<file path="src/rtl/conv_scan_ctrl.sv">
// conv_scan_ctrl: upstream sequencer for the 3x3 convolution weight tiles.
// Fetches one kernel set from the shared weight banks, then walks an
// odometer over kernel taps (x, y) and output positions (X, Y), and emits
// the load, step and window strobes plus a one-cycle finish pulse.
module conv_scan_ctrl #(
    parameter int KW     = 3,
    parameter int OW     = 19,
    parameter int AW     = 4,
    parameter int RD_LAT = 1
) (
    input  logic          clk,
    input  logic          xrst,
    input  logic          start,
    input  logic [AW-1:0] kidx,
    input  logic          en,
    output logic [AW-1:0] w_raddr,
    output logic          w_load,
    output logic [1:0]    x,
    output logic [1:0]    y,
    output logic [4:0]    X,
    output logic [4:0]    Y,
    output logic          valid,
    output logic          step_x,
    output logic          step_y,
    output logic          step_X,
    output logic          win_first,
    output logic          win_last,
    output logic          busy,
    output logic          finish
);

    localparam logic [1:0] ST_IDLE = 2'd0;
    localparam logic [1:0] ST_LOAD = 2'd1;
    localparam logic [1:0] ST_RUN  = 2'd2;
    localparam logic [1:0] ST_DONE = 2'd3;

    // Terminal values of each counter, sized to the counter they compare with.
    localparam logic [1:0] TAP_LAST = 2'(KW - 1);
    localparam logic [4:0] POS_LAST = 5'(OW - 1);
    localparam logic [1:0] LAT_LAST = 2'(RD_LAT);

    logic [1:0] state;
    logic [1:0] lat_cnt;

    logic in_run;
    logic adv;
    logic x_last;
    logic y_last;
    logic xx_last;
    logic yy_last;
    logic scan_end;

    // Decode the current count into strobes; everything here is a pure
    // function of state, counters and en so the tiles see it the same cycle.
    always_comb begin
        in_run    = (state == ST_RUN);
        adv       = in_run && en;
        x_last    = (x == TAP_LAST);
        y_last    = (y == TAP_LAST);
        xx_last   = (X == POS_LAST);
        yy_last   = (Y == POS_LAST);
        scan_end  = adv && x_last && y_last && xx_last && yy_last;

        valid     = in_run;
        step_x    = adv && !x_last;
        step_y    = adv && x_last && !y_last;
        step_X    = adv && x_last && y_last && !xx_last;
        win_first = in_run && (x == 2'd0) && (y == 2'd0);
        win_last  = in_run && x_last && y_last;
        busy      = (state != ST_IDLE);
        finish    = (state == ST_DONE);
        w_load    = (state == ST_LOAD) && (lat_cnt == LAT_LAST);
    end

    // Sequencer: accept a start only when idle, wait out the bank read
    // latency, run the scan, then spend one cycle in DONE for the pulse.
    always_ff @(posedge clk or negedge xrst) begin
        if (!xrst) begin
            state   <= ST_IDLE;
            lat_cnt <= 2'd0;
            w_raddr <= '0;
        end else begin
            case (state)
                ST_IDLE: begin
                    if (start) begin
                        w_raddr <= kidx;
                        lat_cnt <= 2'd0;
                        state   <= ST_LOAD;
                    end
                end
                ST_LOAD: begin
                    if (lat_cnt == LAT_LAST) begin
                        state <= ST_RUN;
                    end else begin
                        lat_cnt <= lat_cnt + 2'd1;
                    end
                end
                ST_RUN: begin
                    if (scan_end) begin
                        state <= ST_DONE;
                    end
                end
                ST_DONE: begin
                    state <= ST_IDLE;
                end
                default: begin
                    state <= ST_IDLE;
                end
            endcase
        end
    end

    // Tap/position odometer: x fastest, then y, then X, then Y. The final
    // tap wraps every counter back to 0, leaving them clean for the next scan.
    always_ff @(posedge clk or negedge xrst) begin
        if (!xrst) begin
            x <= 2'd0;
            y <= 2'd0;
            X <= 5'd0;
            Y <= 5'd0;
        end else if (adv) begin
            if (!x_last) begin
                x <= x + 2'd1;
            end else begin
                x <= 2'd0;
                if (!y_last) begin
                    y <= y + 2'd1;
                end else begin
                    y <= 2'd0;
                    if (!xx_last) begin
                        X <= X + 5'd1;
                    end else begin
                        X <= 5'd0;
                        if (!yy_last) begin
                            Y <= Y + 5'd1;
                        end else begin
                            Y <= 5'd0;
                        end
                    end
                end
            end
        end
    end

endmodule

</file>
<file path="config.mk">
export PLATFORM = asap7
export DESIGN_NAME = conv_scan_ctrl
export DESIGN_NICKNAME = d
export VERILOG_FILES = /design/src/rtl/conv_scan_ctrl.sv
export SDC_FILE = /design/constraint.sdc
export NUM_CORES = 1
export LEC_CHECK = 0
export BUFFER_PORTS_ARGS = -buffer_cell BUFx3_ASAP7_75t_R
export CAP_MARGIN = 20
export CORE_MARGIN = 1
export CORE_UTILIZATION = 30
export CORNER = BC
export DETAILED_ROUTE_END_ITERATION = 6
export SYNTH_ARGS = -nofsm -noshare
export SYNTH_HDL_FRONTEND = slang
export SYNTH_SLANG_ARGS = --single-unit
</file>
<file path="constraint.sdc">
# times in ps, capacitances in fF
create_clock -name clk -period 270 [get_ports clk]
set_input_delay 27 -clock clk [delete_from_list [all_inputs] [get_ports clk]]
set_output_delay 27 -clock clk [all_outputs]
set_load 0.5 [all_outputs]
</file>
==> Flow_metrics.wiki, run 1 <==
{| class="wikitable"
! Metric !! Value
|-
| Ports || 35
|-
| Via count of the first global-routing pass || 1230
|-
| First-iteration detailed-routing DRC count || 23
|-
| Global placer's final weighted congestion || 0.508
|-
| Layout Area Growth over Synthesis || 31.5%
|-
| Remaining antenna violation count || 0
|-
| Insertion delay of the later-clocked pin in the worst-skew pair || 35 ps
|-
| Crit-path leading delay family || flip-flops
|-
| Number of CTS-inserted buffers || 3
|-
| Critical path data required time || 243 ps
|-
| Distinct cell type count of the synthesized netlist || 30
|-
| Total number of placement rows || 28
|-
| Data arrival at the endpoint of the critical path || 204 ps
|-
| CP dominant cell by count || AND3x1_ASAP7_75t_R
|-
| Aggregate routed wire length || 368 µm
|-
| Final HPWL DP || 280 µm
|-
| Total setup buffers inserted after CTS || 0
|-
| Area fraction of the dominant cell type after synthesis || 0.457
|-
| Final global-route overflow total || 0
|-
| Die W || 9.80 µm
|-
| Register area share after synthesis || 0.457
|-
| Global-route wire length before repair || 581 µm
|-
| Chip height || 9.80 µm
|-
| Htree depth || 1
|-
| Area of placed instances || 23.2 µm²
|-
| Final number of hold-violating endpoints || 0
|-
| Final period demand of the worst path || 231 ps
|-
| Top area cells in the synthesized netlist || DFFASRHQNx1_ASAP7_75t_R (46%), AO21x1_ASAP7_75t_R (6.2%), AND3x1_ASAP7_75t_R (4.3%)
|-
| Floorplan core area || 58.4 µm²
|-
| Pin count of the biggest net entering global routing || 23
|-
| #FFs+latches synth || 22
|-
| Fin util || 0.411
|-
| Maximum VDD drop || 3.88 mV
|-
| Total number of vias || 1409
|-
| Max-slew violation count || 0
|-
| Crit end category || output port
|-
| Clock tree root buffer cell || BUFx2_ASAP7_75t_R
|-
| Effective utilization at floorplan || 0.312
|-
| Setup Viol. Count Final || 0
|-
| Minimum setup slack after placement || 78.2 ps
|-
| Antenna cell count || 0
|-
| RSZ-0062 raised after global routing || no
|-
| Finished Cell Area || 24.0 µm²
|-
| Relative slew slack || 0.783
|-
| Cells after Synth || 129
|-
| CP max stage delay || 69 ps
|-
| Drt first pass iters || 2
|-
| Post-cts gate resize count || 0
|-
| Total track usage || 0.0464
|-
| Slowest stage cell on the critical path || DFFASRHQNx1_ASAP7_75t_R
|-
| Most area-hungry cell type in the Yosys netlist || DFFASRHQNx1_ASAP7_75t_R
|-
| Final WS setup || 39.1 ps
|-
| Tcrit/Tclk final || 0.855
|-
| Worst hold margin || 2.17 ps
|-
| Maximum count of clock buffers along a single path || 2
|-
| P_leak || 11.9 nW
|-
| Post-detailed-route wirelength per cell || 1.51 µm
|-
| Average vias per placed instance || 5.80
|-
| Fin Clk Skew || 2.68 ps
|-
| Layout cell share with drive strength beyond 1 || 0.353
|-
| Critical Path Source Type || flop
|-
| Cell area after synthesis || 18.2 µm²
|-
| Outcome || completed
|-
| Avg Inst Size Synth || 0.141 µm²
|-
| Power per Cell Area || 19600 nW/µm²
|-
| Kind of critical path || flop to output port
|-
| IO buf count || 34
|-
| Clock tree from TritonCTS || done
|-
| Total clock sinks || 22
|-
| Highest net fanout along the worst path || 10
|-
| Highest Clock Rate || 4.33 GHz
|-
| Number of max-cap violations || 0
|-
| Ys Warns || 1
|-
| Final Net Count || 196
|-
| Crit path buffers/inverters || 2
|-
| Slew at the pin closest to its max-slew limit || 69.3 ps
|-
| Class of the tightest hold or removal check || input port to asynchronous set/reset pin
|-
| CTS clock-pin slew for the worst setup and hold paths || 27 ps
|-
| Number of remaining DRC errors || 0
|-
| Die area || 96.0 µm²
|-
| Cells traversed along the worst timing path || INVx2 -> AND3x1 -> AND3x1 -> BUFx3
|-
| Sum of negative setup slack || 0 ps
|}
==> cell usage in the layout (no fill, tap or decap), types with 2 or more instances in the layout <==
master,n
DFFASRHQNx1_ASAP7_75t_R,22
TIEHIx1_ASAP7_75t_R,22
AO21x1_ASAP7_75t_R,13
INVx4_ASAP7_75t_R,2
INVx3_ASAP7_75t_R,2
AND3x1_ASAP7_75t_R,9
OR5x1_ASAP7_75t_R,3
BUFx2_ASAP7_75t_R,8
AND4x1_ASAP7_75t_R,4
OR4x2_ASAP7_75t_R,2
AO31x2_ASAP7_75t_R,2
OR2x2_ASAP7_75t_R,2
BUFx3_ASAP7_75t_R,34
INVx1_ASAP7_75t_R,16
AND5x1_ASAP7_75t_R,4
NAND2x1_ASAP7_75t_R,2
OR4x1_ASAP7_75t_R,6
AND2x2_ASAP7_75t_R,3
NOR2x1_ASAP7_75t_R,8
OR3x1_ASAP7_75t_R,4
INVx2_ASAP7_75t_R,4
XNOR2x1_ASAP7_75t_R,4
OA21x2_ASAP7_75t_R,4
==> where the power goes <==
| group | internal [mW] | switching (mW) |
|---|---|---|
| clock network | 0.0318 | 0.0376 |
| logic | 0.111 | 0.0859 |
| registers | 0.150 | 0.0551 |
| total | 0.292 | 0.179 |
==> per-stage QoR <==
stage | total power, mW | std cells
after global placement | 0.403 | 234
after global routing | 0.489 | 243
final | 0.471 | 243
after CTS | 0.473 | 239
after detailed placement | 0.403 | 234
after floorplan | 0.340 | 150
==> layer usage <==
layer	wire, µm	GRT usage
M7	0	0
M6	0	0
M5	15	0.0183
M4	30	0.0176
M3	164	0.0792
M2	158	0.113
==> kinds of logic after synthesis <==
group,share of synthesized area
xor gates and xnor gates,0.0384
DFF,0.457
buffers and inverters,0.0983
other,0.00240
AOI/OAI and AO/OA,0.149
and+or+nand+nor,0.255
==> path summary, 6_finish.rpt <==
path,to,slack [ps],start,cells after the start
worst max-delay path,step_X,39,state[1],4
max in group asynchronous,lat_cnt[0],252,xrst,2
worst min register to register,lat_cnt[1],45,lat_cnt[1],1
worst min-delay path,X[2],2,xrst,2
min in group clk,lat_cnt[1],9,start,3
worst max register to register,X[3],73,state[0],4
==> area by class of cell <==
class	instances	area, µm²
Clock buffer	4	0.394
Timing Repair Buffer	39	3.34
Tie cell	22	0.962
Sequential cell	22	8.34
Inverter	24	1.25
Tap cell	56	1.63
Fill cell	307	34.4
Multi-Input combinational cell	76	8.06
==> registers in the layout, summed over array words and instances (netlist names) <==
register,flops
state,2
w_raddr,4
Y,5
y,2
lat_cnt,2
x,2
X,5
==> Yosys cell counts (all sizes together) <==
library cell	instances
AO21	13
AND3	9
AOI221	1
XNOR2	4
OR2	2
NOR2	8
NAND2	2
BUF	6
OR3	4
AND5	4
INV	24
OAI21	1
OA211	1
OR5	4
TIEHI	1
AND2	3
DFFASRHQN	22
AOI21	1
AO31	2
AOI22	1
OA21	4
OR4	8
AND4	4
==> timing repair <==
item	in CTS	in global routing
endpoints found under the hold margin	22	4
setup endpoints to repair	0	0
hold buffers	1	4
No activity file was read; power rests on OpenSTA's default activity.
==> run 2: changes to the inputs <==
ABC_AREA = 1   (was not set)
RECOVER_POWER = 100   (was not set)
==> run 2 against run 1 <==
  * Utilization fell by 2.2 points
  * Sequential power up 9%
  * Cell area up 9.2%
  * Non-clock buffer count is 1 higher
  * Synthesized area grew 15%
  * Setup slack got worse by 7.5 ps
==> Flow_metrics.wiki, run 2 <==
{| class="wikitable"
! Metric !! Value
|-
| Total setup buffers inserted after CTS || 0
|-
| Combined area of the multi-input logic cells || 10.5 µm²
|-
| Distinct cell type count of the synthesized netlist || 26
|-
| Crit end category || output port
|-
| Cells after Synth || 151
|-
| Final period demand of the worst path || 238 ps
|-
| Most common library cell in the layout ignoring fill and taps || BUFx2_ASAP7_75t_R
|-
| Max-slew violation count || 0
|-
| Ys Warns || 1
|-
| Post-route M2 wirelength || 156 µm
|-
| Final Net Count || 220
|-
| Worst hold margin || 10.4 ps
|-
| Clock tree root buffer cell || BUFx2_ASAP7_75t_R
|-
| Final global-route overflow total || 0
|-
| M3 Wirelength || 164 µm
|-
| RSZ-0062 raised after global routing || no
|-
| Final number of hold-violating endpoints || 0
|-
| Maximum count of clock buffers along a single path || 2
|-
| Commonest cells post-synth || DFFASRHQNx1_ASAP7_75t_R (22), INVx1_ASAP7_75t_R (21), NAND2x1_ASAP7_75t_R (19)
|-
| DR WL M4 || 28 µm
|-
| Register area share after synthesis || 0.397
|-
| Avg Inst Size Synth || 0.139 µm²
|-
| Slowest stage cell on the critical path || DFFASRHQNx1_ASAP7_75t_R
|-
| Sequential standard cell area || 8.34 µm²
|-
| Average vias per placed instance || 5.10
|-
| Total track usage || 0.0439
|-
| Outcome || completed
|-
| Maximum VDD drop || 3.32 mV
|-
| Effective utilization at floorplan || 0.311
|-
| IO buf count || 34
|-
| Critical path data required time || 243 ps
|-
| Async SR Flop Fraction || 1.00
|-
| Drt first pass iters || 2
|-
| Cells traversed along the worst timing path || NAND3x2 -> NOR3x2 -> NAND2x1 -> INVx1 -> BUFx2
|-
| Most area-hungry cell type in the Yosys netlist || DFFASRHQNx1_ASAP7_75t_R
|-
| Critical Path Source Type || flop
|-
| Tcrit/Tclk final || 0.883
|-
| CP max stage delay || 70 ps
|-
| CTS clock-pin slew for the worst setup and hold paths || 30 ps
|-
| Die W || 10.4 µm
|-
| Registers with the most flip-flops || X: 5 flops, Y: 5 flops, w_raddr: 4 flops
|-
| #FFs+latches synth || 22
|-
| Clock tree from TritonCTS || done
|-
| Pin count of the biggest net entering global routing || 23
|-
| Top area cells in the synthesized netlist || DFFASRHQNx1_ASAP7_75t_R (40%), NAND2x1_ASAP7_75t_R (7.9%), NOR2x1_ASAP7_75t_R (7.5%)
|-
| Minimum setup slack after placement || 69.8 ps
|-
| Class of the tightest hold or removal check || input port to flop
|-
| Kind of critical path || flop to output port
|-
| Power per Cell Area || 21000 nW/µm²
|-
| Number of CTS-inserted buffers || 3
|-
| Ports || 35
|-
| Remaining antenna violation count || 0
|-
| Final WS setup || 31.5 ps
|-
| Sum of negative setup slack || 0 ps
|-
| Insertion delay of the later-clocked pin in the worst-skew pair || 36 ps
|-
| Highest Clock Rate || 4.19 GHz
|-
| Primary flip-flop cell chosen by synthesis mapping || DFFASRHQNx1_ASAP7_75t_R
|-
| Number of max-cap violations || 0
|-
| Floorplan core area || 67.4 µm²
|-
| Area fraction of the dominant cell type after synthesis || 0.397
|-
| Total number of vias || 1382
|-
| Layout Area Growth over Synthesis || 24.8%
|-
| Die area || 107 µm²
|-
| Fin util || 0.389
|-
| Antenna cell count || 0
|-
| Final HPWL DP || 284 µm
|-
| Global placer's final weighted congestion || 0.502
|-
| Most common cell in the synthesized netlist || DFFASRHQNx1_ASAP7_75t_R
|-
| Post-detailed-route wirelength per cell || 1.32 µm
|-
| Via count of the first global-routing pass || 1339
|-
| Commonest cells after routing, fill and taps aside || BUFx2_ASAP7_75t_R (33), INVx1_ASAP7_75t_R (25), DFFASRHQNx1_ASAP7_75t_R (22), TIEHIx1_ASAP7_75t_R (22), NAND2x1_ASAP7_75t_R (20)
|-
| Layout cell share with drive strength beyond 1 || 0.322
|-
| Relative slew slack || 0.774
|-
| Highest net fanout along the worst path || 7
|-
| Aggregate routed wire length || 357 µm
|-
| Chip height || 10.4 µm
|-
| Htree depth || 1
|-
| Setup Viol. Count Final || 0
|-
| Total clock sinks || 22
|-
| Cell area after synthesis || 21.0 µm²
|-
| Data arrival at the endpoint of the critical path || 211 ps
|-
| P_leak || 13.5 nW
|-
| Global-route wire length before repair || 615 µm
|-
| Number of filler instances in the final layout || 379
|-
| Number of remaining DRC errors || 0
|-
| Slew at the pin closest to its max-slew limit || 72.4 ps
|-
| Total number of placement rows || 30
|-
| Fin Clk Skew || 4.06 ps
|-
| First-iteration detailed-routing DRC count || 15
|}
## run 2: logic make-up after synthesis
group | synth area share
simple gates | 0.346
buf+inv | 0.0896
compound gates | 0.119
flops | 0.397
xor+xnor | 0.0459
other cells | 0.00208
## run 2: final cells by class
type / instances / share of cell area
repair buffers: 40 / 0.117
multi-input cells: 95 / 0.400
flip-flops and latches: 22 / 0.318
clock buffers: 3 / 0.00835
clock inverters: 1 / 0.00278
well taps: 60 / 0.0668
tie cells: 22 / 0.0367
inverters: 28 / 0.0501
## run 2: power breakdown
part | internal [mW] | total (mW) | switching, mW | leakage [nW]
Clock | 0.0173 | 0.0574 | 0.0401 | 0.179
Combinational | 0.137 | 0.268 | 0.131 | 10.9
Sequential | 0.163 | 0.224 | 0.0607 | 2.49
## run 2: metal layers
layer	share of wire	track usage	vias to the layer above
M6	0	0	0
M5	0.022	0.00812	0
M7	0	0	-
M2	0.44	0.102	746
M4	0.078	0.0249	15
M3	0.46	0.0799	62
M1	-	-	559
## run 2: final timing paths
| check | startpoint | to | slack [ps] | cells past startpoint |
|---|---|---|---|---|
| min in group asynchronous | xrst | X[0] | 18 | 3 |
| min reg2reg | y[1] | y[1] | 43 | 1 |
| min | kidx[2] | w_raddr[2] | 10 | 3 |
| max in group asynchronous | xrst | state[1] | 233 | 3 |
| max reg2reg | state[0] | Y[3] | 68 | 6 |
| max | state[0] | step_X | 32 | 5 |
## run 2: metrics by stage
stage | total power, mW | instance area, µm² | cells
after floorplan | 0.444 | 21.9 | 172
after global placement | 0.516 | 26.1 | 261
after detailed placement | 0.518 | 26.1 | 261
after CTS | 0.576 | 26.8 | 270
after global routing | 0.575 | 26.2 | 271
final | 0.549 | 26.2 | 271
## run 2: worst max-delay path, delay by kind of cell, from the launching register on
family	cells	cell delay, ps
AND/OR/NAND/NOR	3	83
flip-flops	1	70
buffers and inverters	2	22
## run 2: what timing repair did
| item | in CTS | in global routing |
|---|---|---|
| endpoints found under the hold margin | 26 | 1 |
| gates resized for setup | 0 | 0 |
| hold buffers | 5 | 1 |
==> run 3: changes to the inputs <==
ABC_AREA = not set   (was 1)
==> run 3 against run 2 <==
  * Die area decreased by 11%
  * Via count increased by 1.7%
  * Cell area decreased by 10%
  * Clock-buffer cell count increased by 1
  * Sequential power decreased by 10%
  * Cell count decreased by 10%
==> Flow_metrics.wiki, run 3 (synthesis gave the netlist of run 1 again) <==
{| class="wikitable"
! Metric !! Value
|-
| Outcome || completed
|-
| Tcrit/Tclk final || 0.880
|-
| Pin count of the biggest net entering global routing || 23
|-
| Final period demand of the worst path || 238 ps
|-
| Insertion delay of the later-clocked pin in the worst-skew pair || 35 ps
|-
| Total power || 0.455 mW
|-
| Antenna cell count || 0
|-
| Launch point of the critical path || state[1]
|-
| Cells traversed along the worst timing path || INVx1 -> AND3x1 -> AND3x1 -> BUFx2
|-
| Die W || 9.80 µm
|-
| Die area || 96.0 µm²
|-
| Total number of vias || 1405
|-
| Via count of the first global-routing pass || 1230
|-
| Worst reg2reg startpoint || state[0]
|-
| Effective utilization at floorplan || 0.312
|-
| RSZ-0062 raised after global routing || no
|-
| Total setup buffers inserted after CTS || 0
|-
| Final global-route overflow total || 0
|-
| Layout cell share with drive strength beyond 1 || 0.326
|-
| Total number of placement rows || 28
|-
| Chip height || 9.80 µm
|-
| Power per Cell Area || 19300 nW/µm²
|-
| Ports || 35
|-
| Global-route wire length before repair || 581 µm
|-
| Number of filler instances in the final layout || 328
|-
| Number of CTS-inserted buffers || 3
|-
| Number of max-cap violations || 0
|-
| Class of the tightest hold or removal check || input port to asynchronous set/reset pin
|-
| Drt first pass iters || 2
|-
| CP dominant cell by count || AND3x1_ASAP7_75t_R
|-
| Crit-path leading delay family || simple AND/OR/NAND/NOR gates
|-
| Crit end category || output port
|-
| Aggregate routed wire length || 368 µm
|-
| Post-route M2 wirelength || 156 µm
|-
| Relative slew slack || 0.771
|-
| Setup Viol. Count Final || 0
|-
| Clock tree root buffer cell || BUFx2_ASAP7_75t_R
|-
| Global placer's final weighted congestion || 0.508
|-
| Htree depth || 1
|-
| IO buf count || 34
|-
| Final number of hold-violating endpoints || 0
|-
| Max-slew violation count || 0
|-
| Maximum VDD drop || 3.77 mV
|-
| Total clock sinks || 22
|-
| Remaining antenna violation count || 0
|-
| Commonest cells after routing, fill and taps aside || BUFx2_ASAP7_75t_R (32), DFFASRHQNx1_ASAP7_75t_R (22), TIEHIx1_ASAP7_75t_R (22)
|-
| Slowest stage cell on the critical path || DFFASRHQNx1_ASAP7_75t_R
|-
| Filler-free cell count of the finished design || 243
|-
| Slew at the pin closest to its max-slew limit || 73.2 ps
|-
| First-iteration detailed-routing DRC count || 23
|-
| Total track usage || 0.0464
|-
| Floorplan core area || 58.4 µm²
|-
| Maximum count of clock buffers along a single path || 2
|-
| Average vias per placed instance || 5.78
|-
| Data arrival at the endpoint of the critical path || 211 ps
|-
| Highest net fanout along the worst path || 10
|-
| Critical Path Source Type || flop
|-
| Final Net Count || 196
|-
| P_leak || 11.1 nW
|-
| Placed Instances || 234
|-
| Minimum setup slack after placement || 78.2 ps
|-
| DR WL M4 || 32 µm
|-
| Highest Clock Rate || 4.21 GHz
|-
| CP max stage delay || 67 ps
|-
| Crit path buffers/inverters || 2
|-
| Post-cts gate resize count || 0
|-
| CTS clock-pin slew for the worst setup and hold paths || 27 ps
|-
| Clock tree from TritonCTS || done
|-
| Final HPWL DP || 280 µm
|-
| Fin Clk Skew || 2.67 ps
|-
| Most common library cell in the layout ignoring fill and taps || BUFx2_ASAP7_75t_R
|-
| Layout Area Growth over Synthesis || 29.1%
|-
| Fin util || 0.403
|-
| Sum of negative setup slack || 0 ps
|-
| Kind of critical path || flop to output port
|-
| Registers with the most flip-flops || X: 5 flops, Y: 5 flops, w_raddr: 4 flops
|-
| Critical path data required time || 243 ps
|-
| M3 Wirelength || 163 µm
|-
| Number of remaining DRC errors || 0
|-
| Post-detailed-route wirelength per cell || 1.51 µm
|-
| Final WS setup || 32.3 ps
|}
==> run 3: cell types whose count changed in the layout (fill, tap and decap cells not counted), moves of 4 or more <==
cell	before	now
XNOR2x1_ASAP7_75t_R	0	4
NAND2x1_ASAP7_75t_R	20	2
OR4x1_ASAP7_75t_R	0	6
INVx1_ASAP7_75t_R	25	21
OR3x1_ASAP7_75t_R	0	4
NAND3x1_ASAP7_75t_R	7	0
OAI21x1_ASAP7_75t_R	5	1
XOR2x2_ASAP7_75t_R	4	0
NOR2x1_ASAP7_75t_R	19	8
AND4x1_ASAP7_75t_R	0	4
AO21x1_ASAP7_75t_R	9	13
==> run 3: final cells by class <==
| type | count | area (µm²) | area share |
|---|---|---|---|
| Tap cell | 56 | 1.63 | 0.0693 |
| Inverter | 24 | 1.17 | 0.0495 |
| Tie cell | 22 | 0.962 | 0.0409 |
| Sequential cell | 22 | 8.34 | 0.354 |
| Clock buffer | 4 | 0.394 | 0.0167 |
| Multi-Input combinational cell | 76 | 8.06 | 0.342 |
| Timing Repair Buffer | 39 | 2.99 | 0.127 |
==> run 3: final timing paths <==
kind	end	slack, ps	cells past startpoint
max in group asynchronous	lat_cnt[0]	244	2
worst min register to register	lat_cnt[1]	45	1
worst max-delay path	step_X	32	4
worst max register to register	X[3]	73	4
worst min-delay path	X[2]	8	2
min in group clk	lat_cnt[1]	9	3
==> run 3: worst register-to-register path: stages, from the launching register on <==
cell and delay [ps]:
DFFASRHQNx1_ASAP7_75t_R 73, INVx1_ASAP7_75t_R 14, OR3x1_ASAP7_75t_R 44, OR5x1_ASAP7_75t_R 43, XNOR2x1_ASAP7_75t_R 10
==> run 3: layer usage <==
layer	share of wire	track usage	vias to the layer above
M7	0	0	-
M6	0	0	0
M5	0.041	0.0183	0
M4	0.087	0.0176	21
M3	0.44	0.0792	91
M2	0.42	0.113	759
M1	-	-	534
==> run 3: timing repair <==
action                                  in CTS  in global routing
hold buffers                                 1                  4
endpoints found under the setup margin       0                  0
endpoints found under the hold margin       22                  4
==> run 3: report_power, final <==
part	switching, mW	leakage [nW]	internal [mW]
Combinational	0.0848	8.30	0.0993
Sequential	0.0516	2.48	0.150
Clock	0.0376	0.283	0.0318
Total	0.174	11.1	0.281
==> run 3: per-stage QoR <==
step           cell area [µm²]  hold WS [ps]
6_report                  23.5          7.86
5_1_grt                   23.5          6.64
4_1_cts                   23.7        0.0803
3_5_place_dp              23.2          31.7
3_3_place_gp              23.2          31.7
2_1_floorplan             19.2          10.1
